[config.mk]
export PLATFORM = ihp-sg13g2
export DESIGN_NAME = tia_playfield_decoder
export DESIGN_NICKNAME = d
export VERILOG_FILES = /design/src/rtl/tia_playfield_decoder.sv
export SDC_FILE = /design/constraint.sdc
export NUM_CORES = 1
export LEC_CHECK = 0
export ABC_AREA = 1
export BUFFER_PORTS_ARGS = -buffer_cell sg13g2_buf_2
export CAP_MARGIN = 25
export CORE_MARGIN = 18
export CORE_UTILIZATION = 39
export CTS_CLUSTER_SIZE = 7
export DETAILED_ROUTE_END_ITERATION = 16
export PLACE_DENSITY_LB_ADDON = 0.12
export SLEW_MARGIN = 40
export SYNTH_ARGS = -nofsm -noshare
export SYNTH_HDL_FRONTEND = slang
export SYNTH_SLANG_ARGS = --single-unit
[constraint.sdc]
create_clock -name clock -period 4.95 [get_ports clock]
set_clock_uncertainty 0.1 [all_clocks]
set_input_delay 0.7425 -clock clock [delete_from_list [all_inputs] [get_ports clock]]
set_output_delay 0.7425 -clock clock [all_outputs]
set_load 0.05 [all_outputs]
[src/rtl/tia_playfield_decoder.sv]
// tia_playfield_decoder
//   Recovers the six playfield registers (PF0/PF1/PF2 for the left and right
//   screen halves) from a serial playfield pixel stream. Each playfield bit
//   covers four consecutive pixels. The first pixel of a group sets the bit
//   value. The other three pixels only check that the group is uniform.
//
// Ports
//   clock       system clock, rising edge
//   reset       asynchronous, active-high reset
//   line_start  one-cycle pulse; a pixel valid in the same cycle is pixel 0
//   pix_valid   a visible pixel is present on pf this cycle
//   pf          serial playfield pixel (1 = playfield colour)
//   ref_bar     reflect control, active-low, sampled on pixel 80
//   pf0_left .. pf2_right  decoded registers, held between line_done pulses
//   line_done   one-cycle pulse, high while the freshly loaded outputs appear
//   glitch      last completed line contained a non-uniform 4-pixel group
//   busy        capture in progress
module tia_playfield_decoder (
  input  logic       clock,
  input  logic       reset,
  input  logic       line_start,
  input  logic       pix_valid,
  input  logic       pf,
  input  logic       ref_bar,
  output logic [7:0] pf0_left,
  output logic [7:0] pf1_left,
  output logic [7:0] pf2_left,
  output logic [7:0] pf0_right,
  output logic [7:0] pf1_right,
  output logic [7:0] pf2_right,
  output logic       line_done,
  output logic       glitch,
  output logic       busy
);

  typedef enum logic [1:0] {IDLE, CAPTURE, DONE} state_t;

  state_t      r_state;
  state_t      w_state_nxt;
  logic [7:0]  r_cnt;
  logic [7:0]  w_cnt_base;
  logic [7:0]  w_cnt_nxt;
  logic        r_bit;
  logic        w_bit_nxt;
  logic        r_glitch_line;
  logic        w_glitch_nxt;
  logic [39:0] r_line;
  logic [39:0] w_line_nxt;
  logic        r_ref;
  logic        w_ref_nxt;
  logic        w_take;
  logic        w_last;
  logic [1:0]  w_sub;
  logic [5:0]  w_k;
  logic [23:0] w_map_left;
  logic [23:0] w_map_right;

  // Maps 20 half-line bits (index 0 = leftmost on screen) to {PF0, PF1, PF2}.
  // The straight order matches the TIA scan order: PF0 4..7, PF1 7..0, PF2 0..7.
  // The reflected order is the mirror image of the straight order.
  function automatic logic [23:0] map_half(input logic [19:0] h,
                                           input logic        straight);
    logic [7:0] p0;
    logic [7:0] p1;
    logic [7:0] p2;
    if (straight) begin
      p0 = {h[3], h[2], h[1], h[0], 4'b0000};
      p1 = {h[4], h[5], h[6], h[7], h[8], h[9], h[10], h[11]};
      p2 = h[19:12];
    end else begin
      p2 = {h[0], h[1], h[2], h[3], h[4], h[5], h[6], h[7]};
      p1 = h[15:8];
      p0 = {h[16], h[17], h[18], h[19], 4'b0000};
    end
    return {p0, p1, p2};
  endfunction

  // line_start restarts a capture from any state. This covers a start from
  // IDLE, an abort during CAPTURE and a back-to-back line from DONE.
  always_comb begin
    w_cnt_base   = line_start ? 8'd0 : r_cnt;
    w_take       = pix_valid && (line_start || (r_state == CAPTURE));
    w_sub        = w_cnt_base[1:0];
    w_k          = w_cnt_base[7:2];
    w_cnt_nxt    = w_cnt_base;
    w_bit_nxt    = r_bit;
    w_glitch_nxt = line_start ? 1'b0 : r_glitch_line;
    w_line_nxt   = r_line;
    w_ref_nxt    = r_ref;
    w_last       = 1'b0;

    if (w_take) begin
      if (w_sub == 2'd0)
        w_bit_nxt = pf;
      else if (pf != r_bit)
        w_glitch_nxt = 1'b1;
      // The group value was latched on sub-position 0, so commit r_bit.
      if ((w_sub == 2'd3) && (w_k < 6'd40))
        w_line_nxt[w_k] = r_bit;
      if (w_cnt_base == 8'd80)
        w_ref_nxt = ref_bar;
      w_cnt_nxt = w_cnt_base + 8'd1;
      w_last    = (w_cnt_base == 8'd159);
    end

    if (line_start) begin
      w_state_nxt = CAPTURE;
    end else begin
      case (r_state)
        CAPTURE: w_state_nxt = w_last ? DONE : CAPTURE;
        default: w_state_nxt = IDLE;
      endcase
    end

    w_map_left  = map_half(w_line_nxt[19:0], 1'b1);
    w_map_right = map_half(w_line_nxt[39:20], w_ref_nxt);
  end

  // The outputs load on the edge that enters DONE. This edge also commits
  // pixel 159. As a result, line_done and the new values appear together
  // during the DONE cycle.
  always_ff @(posedge clock or posedge reset) begin
    if (reset) begin
      r_state       <= IDLE;
      r_cnt         <= 8'd0;
      r_bit         <= 1'b0;
      r_glitch_line <= 1'b0;
      r_line        <= 40'd0;
      r_ref         <= 1'b0;
      line_done     <= 1'b0;
      glitch        <= 1'b0;
      pf0_left      <= 8'd0;
      pf1_left      <= 8'd0;
      pf2_left      <= 8'd0;
      pf0_right     <= 8'd0;
      pf1_right     <= 8'd0;
      pf2_right     <= 8'd0;
    end else begin
      r_state       <= w_state_nxt;
      r_cnt         <= w_cnt_nxt;
      r_bit         <= w_bit_nxt;
      r_glitch_line <= w_glitch_nxt;
      r_line        <= w_line_nxt;
      r_ref         <= w_ref_nxt;
      line_done     <= w_last;
      if (w_last) begin
        {pf0_left, pf1_left, pf2_left}    <= w_map_left;
        {pf0_right, pf1_right, pf2_right} <= w_map_right;
        glitch                            <= w_glitch_nxt;
      end
    end
  end

  assign busy = (r_state == CAPTURE);

endmodule

# == Word-level counts from Yosys, hierarchy flattened ==
# Cells that the tools add are included.
# totals
ff_bits,99
latch_bits,0
ramBits,0
rom_bits,0
in_bits,6
output_inout_bits,51
memories,0
# op_classes
addsub,1
multipliers,0
div,0
magnitude_cmp,3
eq_ne,5
shift,0
muxes,20
bitwise,0
n_reduce_logical,6
# op_table
op,n
40-bit two-way mux,2
40-bit bitwise mux,1
8-bit two-way mux,5
"8-bit by 1-bit adder with 8-bit output, second input constant",1
"8-bit by 7-bit == test with 1-bit output, second input constant",1
"8-bit == test, second input constant",1
1-bit two-way mux,8
"6-bit by 7-bit less-than comparator with 1-bit output, second input constant",1
1-bit demux with 6-bit select,1
"6-bit by 1-bit >= comparator with 1-bit output, second input constant",1
"6-bit less-than comparator, second input constant",1
2-bit two-way mux,3
1-bit logical AND,3
"2-bit by 1-bit == test with 1-bit output, second input constant",1
"2-bit == test, second input constant",1
2-bit logical NOT,1
2-bit AND reduction,1
1-bit logical OR,1
1-bit != test,1

# == Logic depth before layout (Yosys ltp) ==
# Gate-level depths: netlist (run 1).
# depth
depth_word,9
depth_mapped,13
ltp_nobuf,12

# == Worst setup path before layout (run 1) ==
# Ideal clock, no wire load.
# synth_timing
path_kind,input to register
from,in line_start
to,reg pf1_right[0]
arrival_ns,1.698
required_time_ns,4.732
setup_slack_ns,3.035
path_stages,10
n_path_buf,3
cell_sequence,buf_16 nor2_2 inv_2 nor3_2 nand3_1 buf_1 nor2_2 buf_8 nand3_1 nor2b_1
# synth_between
elab_chain_len,9
elab_cells_between_ends,20
classes_between,order compare: 3; eq/ne: 3; mux: 10; reduce/logical: 4
# synth_lines
item,line,rtl
from (decl),21,"input logic line_start,"
8-bit two-way mux,81,w_cnt_base = line_start ? 8'd0 : r_cnt;
6-bit by 7-bit less-than comparator with 1-bit output (implied by the code) or 6-bit by 1-bit >= comparator with 1-bit output (tied branches),99,w_line_nxt[w_k] = r_bit;
1-bit logical AND (implied by the code),99,
1-bit two-way mux (implied by the code),99,
1-bit demux with 6-bit select,99,
40-bit bitwise mux,99,
40-bit two-way mux,98,if ((w_sub == 2'd3) && (w_k < 6'd40))
40-bit two-way mux,92,if (w_take) begin
8-bit two-way mux,66,if (straight) begin
to (signal assigned),148,"{pf0_right, pf1_right, pf2_right} <= w_map_right;"
to (decl),29,"output logic [7:0] pf1_right,"
# Several ways; a longest one is shown, not always the timed one.
# A chain may end at the register's enable or synchronous reset.

# == Final worst setup path (run 1) ==
# layout_timing
from,in line_start
to,reg pf2_right[4]
# layout_between
elab_chain_len,9
elab_cells_between_ends,20
classes_between,order compare: 3; eq/ne: 3; mux: 10; reduce/logical: 4
# layout_lines
item,line,rtl
8-bit two-way mux,81,
6-bit by 7-bit less-than comparator with 1-bit output (implied by the code) or 6-bit by 1-bit >= comparator with 1-bit output (tied branches),99,
1-bit logical AND (implied by the code),99,
1-bit two-way mux (implied by the code),99,
1-bit demux with 6-bit select,99,
40-bit bitwise mux,99,
40-bit two-way mux,98,
40-bit two-way mux,92,
8-bit two-way mux,66,
to (signal assigned),148,
to (decl),30,"output logic [7:0] pf2_right,"
# Several ways; a longest one is shown, not always the timed one.

==> metrics, run 1 <==
status=finished, violations left; failing checks=max-fanout violations; mean routed wirelength per cell=25.1 um; max cap viols=0; minimum clock period=2.56 ns; WL Metal4=181 um; IO Port Bufs=48; Final Cycle Share=0.516; Post-CTS Setup Inserts=0; R2R cell count=12; clk sinks=93; worst reg2reg setup slack=2.75 ns; # diodes=0; io pins=57; post-route ant nets=0; placer's final routability congestion estimate=0.472; RSZ-0062 raised after global routing=no; Synth warnings=1; Nets=610; Internal=1.53 mW; setup TNS=0 ns; Clk pwr share=0.396; Synth Register Bits=93; cell row count=38; syn avg cell area=16.0 um2; Tightest Pin Transition=0.387 ns; initial antenna violation count=0; pin count of the biggest net entering global routing=17; uppermost layer routed=Metal4; Slew Viols, Final=0; Core Box Area=20,800 um2; tap cells=0; first-pass GRT wire length=25.0 mm; Max VDD drop=0.00382 V; pins over their fanout limit=1; vias in the first global route=3,806; multi-input logic area=3100 um2; Clock Tree Buf Depth=2; relative slew slack=0.845; drt total wl=15.2 mm; design area=9470 um2; switch share=0.148; WHS Path Cells=2; critical path launch point type=primary input; PostCTS Resize Cnt=0; Post-DP HPWL=11.8 mm; CTS tree=done; TritonRoute pass-1 iters=4; CTS buffer count=17; Req. time, crit path=5.02 ns; Vias=3,580; Metal3 WL=6.77 mm; Seq/Total Area, Yosys=0.554; leakage power total=752 nW; critical path arrival=2.62 ns; Reg area=4560 um2; fill count=1,259; share of layout cells above drive strength 1=0.152; CP endpoint kind=register; Clock Latency Late Sink=0.30 ns; GRT Total Usage=0.0659; library cells used by synthesis=27; die height=181 um; Post-CTS Hold Buffers=0; final setup fails=0; iteration-0 DRC count of the detailed router=162; H-tree levels=4; synthesized area=8220 um2; die span in x=181 um; Root Buffer=buf_8; final hold vios=0; combinational fraction of design power=0.029; Area Overhead vs Synth=15.2%; share of power burned in registers=0.575; post-synthesis cell count=514; clock-pin transition on the worst setup and hold timing paths=0.03 ns; drt drc=0; initial core utilization=0.396; placed inst area=8700 um2; worst min-delay path class=register to register; die area=32,800 um2; sw power=0.265 mW; Metal2 wire length=8.26 mm; Fmax=0.391 GHz; drt via density=5.92; power density cells=189 nW/um2; residual overflow from global routing=0; CP Max Fanout=8; critical path type=primary input to register
[power groups by stage]
stage | Sequential (mW) | Combinational [mW] | Clock, mW
6_report | 1.03 | 0.0516 | 0.710
5_1_grt | 1.03 | 0.0581 | 0.756
3_3_place_gp | 1.04 | 0.0513 | 0
3_5_place_dp | 1.04 | 0.0515 | 0
4_1_cts | 1.03 | 0.0521 | 0.722
2_1_floorplan | 1.04 | 0.0411 | 0
[synth_stat cells]
cell type    n  area (um2)
xor2_1       1        14.5
nor2_1      31         225
o21ai_1     18         163
nor2_2       8        87.1
inv_1       25         136
tielo        1        7.26
inv_4        2        21.8
nor3_2       8         131
a21oi_1      6        54.4
nand2_1    119         864
nand4_1     20         218
buf_8        3        70.8
inv_2        7        50.8
nand3_1     68         617
nor3_1       1        9.07
dfrbpq_1    93        4560
buf_16       1        45.4
buf_1       15         109
a22oi_1      8        86.8
nand2b_1    35         318
nor2b_1      6        54.4
buf_2       11        99.8
and2_1      19         172
nand2_2      1        10.9
buf_4        2        29.0
nor2b_2      1        12.7
xnor2_1      4        58.1
[final cells by class]
class	count	area share
Sequential cell	93	0.481
Multi-Input combinational cell	354	0.327
Timing Repair Buffer	96	0.0828
Clock buffer	17	0.0791
Inverter	34	0.0220
Tie cell	8	0.00613
Clock inverter	3	0.00172
[cells by family (layout without fill, tap and decap cells)]
kind of cell,after synthesis,in the layout,share of synthesized area
compound gates,32,32,0.0370
xor+xnor,5,5,0.00883
buf+inv,66,150,0.0684
flops,93,93,0.554
other cells,1,8,0.000883
simple gates,317,317,0.331
[state kept, by name, indices dropped and copies added (netlist names)]
name / count
glitch: 1
line_done: 1
pf0_left: 4
pf0_right: 4
pf1_left: 8
pf1_right: 8
pf2_left: 8
pf2_right: 8
r_bit: 1
r_cnt: 8
r_glitch_line: 1
r_line: 39
r_ref: 1
r_state: 1
[metrics by stage]
stage / hold WS [ns] / instances / util / total power, mW / worst slack, ns
5_1_grt: 0.212 / 605 / 0.456 / 1.84 / 2.12
3_3_place_gp: 0.178 / 585 / 0.419 / 1.09 / 2.21
6_report: 0.189 / 605 / 0.456 / 1.79 / 2.39
3_5_place_dp: 0.183 / 585 / 0.419 / 1.09 / 2.10
4_1_cts: 0.192 / 605 / 0.456 / 1.81 / 2.40
2_1_floorplan: 0.175 / 521 / - / 1.08 / 2.29
[per-layer routing]
metal | up-vias | GRT usage
Metal4 | 0 | 0
Metal1 | 1921 | -
Metal5 | - | 0
Metal3 | 34 | 0.105
Metal2 | 1625 | 0.166
[worst max-delay path, stage by stage]
cell and delay (ns):
buf_2 0.12, inv_4 0.05, nand4_1 0.26, nor2_2 0.19, nand3_1 0.28, buf_1 0.20
buf_1 0.15, nor2_2 0.15, buf_1 0.21, inv_2 0.13, o21ai_1 0.11, nor2_1 0.04
[layout by cell type, fill, tap and decap left out]
master    synthesis  final
nand3_1          68     68
and2_1           19     19
a22oi_1           8      8
nand2b_1         35     35
inv_1            25     28
xor2_1            1      1
inv_2             7      7
nor2_2            8      8
nor2b_2           1      1
tielo             1      8
buf_1            15     48
xnor2_1           4      4
buf_16            1     16
nor2_1           31     31
nand2_2           1      1
nand2_1         119    119
nor2b_1           6      6
nor3_1            1      1
inv_4             2      2
o21ai_1          18     18
dfrbpq_1         93     93
buf_2            11     48
buf_8             3      1
nand4_1          20     20
a21oi_1           6      6
nor3_2            8      8
[final timing paths]
path | from | end
max | line_start | pf2_right[4]
min reg2reg | pf0_left[7] | pf0_left[7]
min in group asynchronous | reset | pf1_right[7]
max reg2reg | r_state[0] | pf2_right[4]
min | pf0_left[7] | pf0_left[7]
max in group asynchronous | reset | r_cnt[0]
(Power assumes the default switching activity.)
==> inputs of run 2 (changes only) <==
==> constraint.sdc (replaced) <==
create_clock -name clock -period 2.25 [get_ports clock]
set_clock_uncertainty 0.1 [all_clocks]
set_input_delay 0.3375 -clock clock [delete_from_list [all_inputs] [get_ports clock]]
set_output_delay 0.3375 -clock clock [all_outputs]
set_load 0.05 [all_outputs]
==> run 2 against run 1 <==
Net effect: the run still ends with max-fanout violations unresolved; largest power group unchanged; die area stayed put; global-route usage is 0.18 points higher; via count is 2.1% higher; critical endpoint is now pf1_right[4]; power is 120% higher; clock power is 120% higher; wire length is 4.4% higher.
==> metrics, run 2 (same netlist as run 1, synthesis figures left out) <==
Slew Viols, Final=0; drt drc=0; CP Max Fanout=8; share of layout cells above drive strength 1=0.154; GRT Total Usage=0.0677; pins over their fanout limit=1; Core Box Area=20,800 um2; vias in the first global route=3,806; Clock Tree Buf Depth=2; CP endpoint kind=register; most common cell after layout, fill and taps aside=nand2_1; max cap viols=0; die height=181 um; Final Cycle Share=0.736; Post-DP HPWL=11.9 mm; first-pass GRT wire length=25.2 mm; Vias=3,654; Tightest Pin Transition=0.390 ns; Metal4 Use GR=0.00109; drt via density=5.99; Post-CTS Setup Inserts=0; tap cells=0; max reg flops=39; multi-input logic area=3100 um2; status=finished, violations left; worst min-delay path class=primary input to register; placer's final routability congestion estimate=0.473; relative slew slack=0.844; die span in x=181 um; Reg area=4560 um2; grt Metal3 use=0.106; initial core utilization=0.396; GR peak layer=Metal2; Fmax=0.604 GHz; final hold vios=0; post-route ant nets=0; Req. time, crit path=2.32 ns; IO Port Bufs=48; critical path arrival=1.73 ns; # diodes=0; pin count of the biggest net entering global routing=17; clock-pin transition on the worst setup and hold timing paths=0.03 ns; Root Buffer=buf_8; critical path launch point type=register; setup TNS=0 ns; CTS tree=done; iteration-0 DRC count of the detailed router=201; cell row count=38; placed cells=590; mean routed wirelength per cell=26.0 um; Nets=615; Clock Latency Late Sink=0.30 ns; die area=32,800 um2; residual overflow from global routing=0; CTS buffer count=17; leakage power total=747 nW; clk sinks=93; RSZ-0062 raised after global routing=no; Area Overhead vs Synth=15.6%; drt total wl=15.9 mm; largest reg by FF count=r_line; most frequent cells in the layout=nand2_1, dfrbpq_1, nand3_1, buf_1, buf_2; failing checks=max-fanout violations; PostCTS Resize Cnt=0; final setup fails=0; Post-CTS Hold Buffers=0; H-tree levels=4; final non-filler cell total=610; TritonRoute pass-1 iters=4; total power after layout=3.96 mW; initial antenna violation count=0; critical path type=register to register; Metal2 Resource Use GR=0.172; power density cells=417 nW/um2; io pins=57; fill count=1,270; Max VDD drop=0.00603 V; minimum clock period=1.66 ns
==> run 2: changes by cell type in the layout (fill, tap and decap cells not counted) <==
| cell | before | now |
|---|---|---|
| buf_1 | 48 | 52 |
| buf_2 | 48 | 49 |
| inv_1 | 28 | 27 |
| inv_2 | 7 | 8 |
==> run 2: stage by stage <==
step	hold slack, ns	instance area, um2	setup WS, ns	util
global route	0.107	9510	0.380	0.458
finish	0.128	9510	0.595	0.458
CTS	0.110	9510	0.585	0.458
detailed placement	0.185	8740	0.354	0.421
global placement	0.179	8740	0.397	0.421
floorplan	0.175	8270	0.606	-
==> run 2: layout make-up <==
type / instances / area share
Tie cell: 8 / 0.00611
Inverter: 34 / 0.0221
Multi-Input combinational cell: 354 / 0.326
Sequential cell: 93 / 0.479
Timing Repair Buffer: 101 / 0.0865
Clock inverter: 3 / 0.00172
Clock buffer: 17 / 0.0788
==> run 2: path summary, 6_finish.rpt <==
path | startpoint | to | slack (ns) | cells after the start
worst max-delay path | r_cnt[4] | pf1_right[4] | 0.59 | 11
worst min-delay path | pf | r_bit | 0.13 | 3
worst max register to register | r_cnt[4] | pf1_right[4] | 0.59 | 11
worst min register to register | pf2_left[7] | pf2_left[7] | 0.19 | 2
max in group asynchronous | reset | pf0_left[7] | 1.24 | 5
min in group asynchronous | reset | r_cnt[3] | 0.22 | 2
==> run 2: where the power goes <==
part,switching (mW),total [mW],internal (mW)
combinational,0.0901,0.118,0.0282
sequential,0.00557,2.27,2.26
clock,0.510,1.58,1.07
==> run 2: critical path, cell delays in order (launching register included) <==
cell	delay (ns)
dfrbpq_1	0.22
inv_1	0.06
nor2_2	0.06
inv_2	0.07
nor3_2	0.10
nand3_1	0.20
buf_1	0.16
buf_1	0.20
buf_1	0.17
nand2b_1	0.07
o21ai_1	0.06
nor2_1	0.06
==> run 2: metal layers <==
layer   wire length, um  up-vias
Metal1                -     1925
Metal5               21        -
Metal2             8560     1680
Metal3             6940       46
Metal4              350        3
==> inputs of run 3 (changes only) <==
==> constraint.sdc (replaced) <==
create_clock -name clock -period 1.6 [get_ports clock]
set_clock_uncertainty 0.1 [all_clocks]
set_input_delay 0.24 -clock clock [delete_from_list [all_inputs] [get_ports clock]]
set_output_delay 0.24 -clock clock [all_outputs]
set_load 0.05 [all_outputs]
==> run 3 against run 2 <==
Net effect: the flow still finishes with violations (max-fanout violations); sequential share of layout area down 3.3 points; clock-buffer cell count up 12; core utilization up 3.4 points; power up 43%; global-route usage down 0.062 points; cell count up 12%; critical endpoint is now pf1_right[3].
==> metrics, run 3 (same netlist as run 1, synthesis figures left out) <==
initial antenna violation count=0; minimum clock period=1.52 ns; worst slack, placed=-0.0688 ns; design area=10,200 um2; Nets=674; final non-filler cell total=681; io pins=57; CP Max Fanout=5; Fmax=0.659 GHz; iteration-0 DRC count of the detailed router=163; status=finished, violations left; most frequent cells in the layout=nand2_1, buf_1, dfrbpq_1, buf_2, nand3_1; H-tree levels=4; critical path arrival=1.60 ns; Final WS setup=0.0825 ns; Core Box Area=20,800 um2; CTS tree=done; largest reg by FF count=r_line; critical path type=register to register; Slew Viols, Final=0; mean routed wirelength per cell=23.7 um; placed cells=633; critical path launch point type=register; setup TNS=0 ns; R2R cell count=12; relative slew slack=0.892; initial core utilization=0.396; Area Overhead vs Synth=24.1%; placer's final routability congestion estimate=0.473; drt drc=0; fill count=1,222; Vias=3,837; CP endpoint kind=register; Clock Tree Buf Depth=2; total power after layout=5.69 mW; IO Port Bufs=48; Root Buffer=buf_8; final hold vios=0; CTS buffer count=17; die height=181 um; Clock Latency Late Sink=0.30 ns; vias in the first global route=3,957; Metal2 wire length=9.09 mm; die area=32,800 um2; Metal3 WL=6.87 mm; share of layout cells above drive strength 1=0.195; clk sinks=93; leakage power total=718 nW; Post-DP HPWL=12.4 mm; failing checks=max-fanout violations; most common cell after layout, fill and taps aside=nand2_1; max reg flops=39; Max VDD drop=0.0128 V; power density cells=557 nW/um2; pin count of the biggest net entering global routing=17; Tightest Pin Transition=0.271 ns; residual overflow from global routing=0; placed inst area=9140 um2; drt total wl=16.1 mm; Req. time, crit path=1.69 ns; clock-pin transition on the worst setup and hold timing paths=0.03 ns; WHS Path Cells=3; die span in x=181 um; RSZ-0062 raised after global routing=yes; Final Cycle Share=0.948; worst min-delay path class=primary input to register; # diodes=0; pins over their fanout limit=1; GRT Total Usage=0.0671; max cap viols=0; post-route ant nets=0; first-pass GRT wire length=25.3 mm; WL Metal4=150 um; final setup fails=0; TritonRoute pass-1 iters=4; cell row count=38; drt via density=5.63; final hold slack=0.0191 ns; post-layout util=0.492; tap cells=0; Post-CTS Hold Buffers=0
-- run 3: final cells by class --
type | instances | area, um2 | area share
flip-flops and latches | 93 | 4560 | 0.447
multi-input cells | 354 | 3120 | 0.305
repair buffers | 160 | 1400 | 0.137
tie cells | 8 | 58.1 | 0.00569
clock buffers | 29 | 836 | 0.0820
inverters | 34 | 223 | 0.0219
clock inverters | 3 | 16.3 | 0.00160
-- run 3: worst paths after layout --
path	startpoint	to	slack [ns]
max	r_state[0]	pf1_right[3]	0.08
min in group asynchronous	reset	pf2_right[4]	0.13
min	pf	r_bit	0.02
max in group asynchronous	reset	line_done	0.80
max reg2reg	r_state[0]	pf1_right[3]	0.08
min reg2reg	pf1_left[3]	pf1_left[3]	0.19
-- run 3: where the power goes --
group          internal, mW  switching, mW  total, mW
Combinational        0.0541          0.128      0.183
Clock                  1.59          0.727       2.31
Sequential             3.18         0.0122       3.19
Total                  4.82          0.867       5.69
-- run 3: per-layer routing --
layer   GRT usage  part of all wire
Metal5          0                 0
Metal4          0            0.0093
Metal3      0.104              0.43
Metal2      0.173              0.56
-- run 3: worst max-delay path, cell delays in order (launching register included) --
cell and delay [ns]:
dfrbpq_1 0.19, inv_2 0.03, nor2_2 0.06, nand4_1 0.13, buf_1 0.11, nor2_2 0.07, nand3_1 0.16, buf_4 0.13
nor2_2 0.14, buf_2 0.12, nand3_1 0.08, nand2_1 0.05, nor2b_1 0.03
-- run 3: repair_timing --
item | 4_1_cts | 5_1_grt
setup buffers | 2 | 14
pin swaps | 1 | 20
gates resized for setup | 0 | 21
endpoints found under the setup margin | 1 | 49
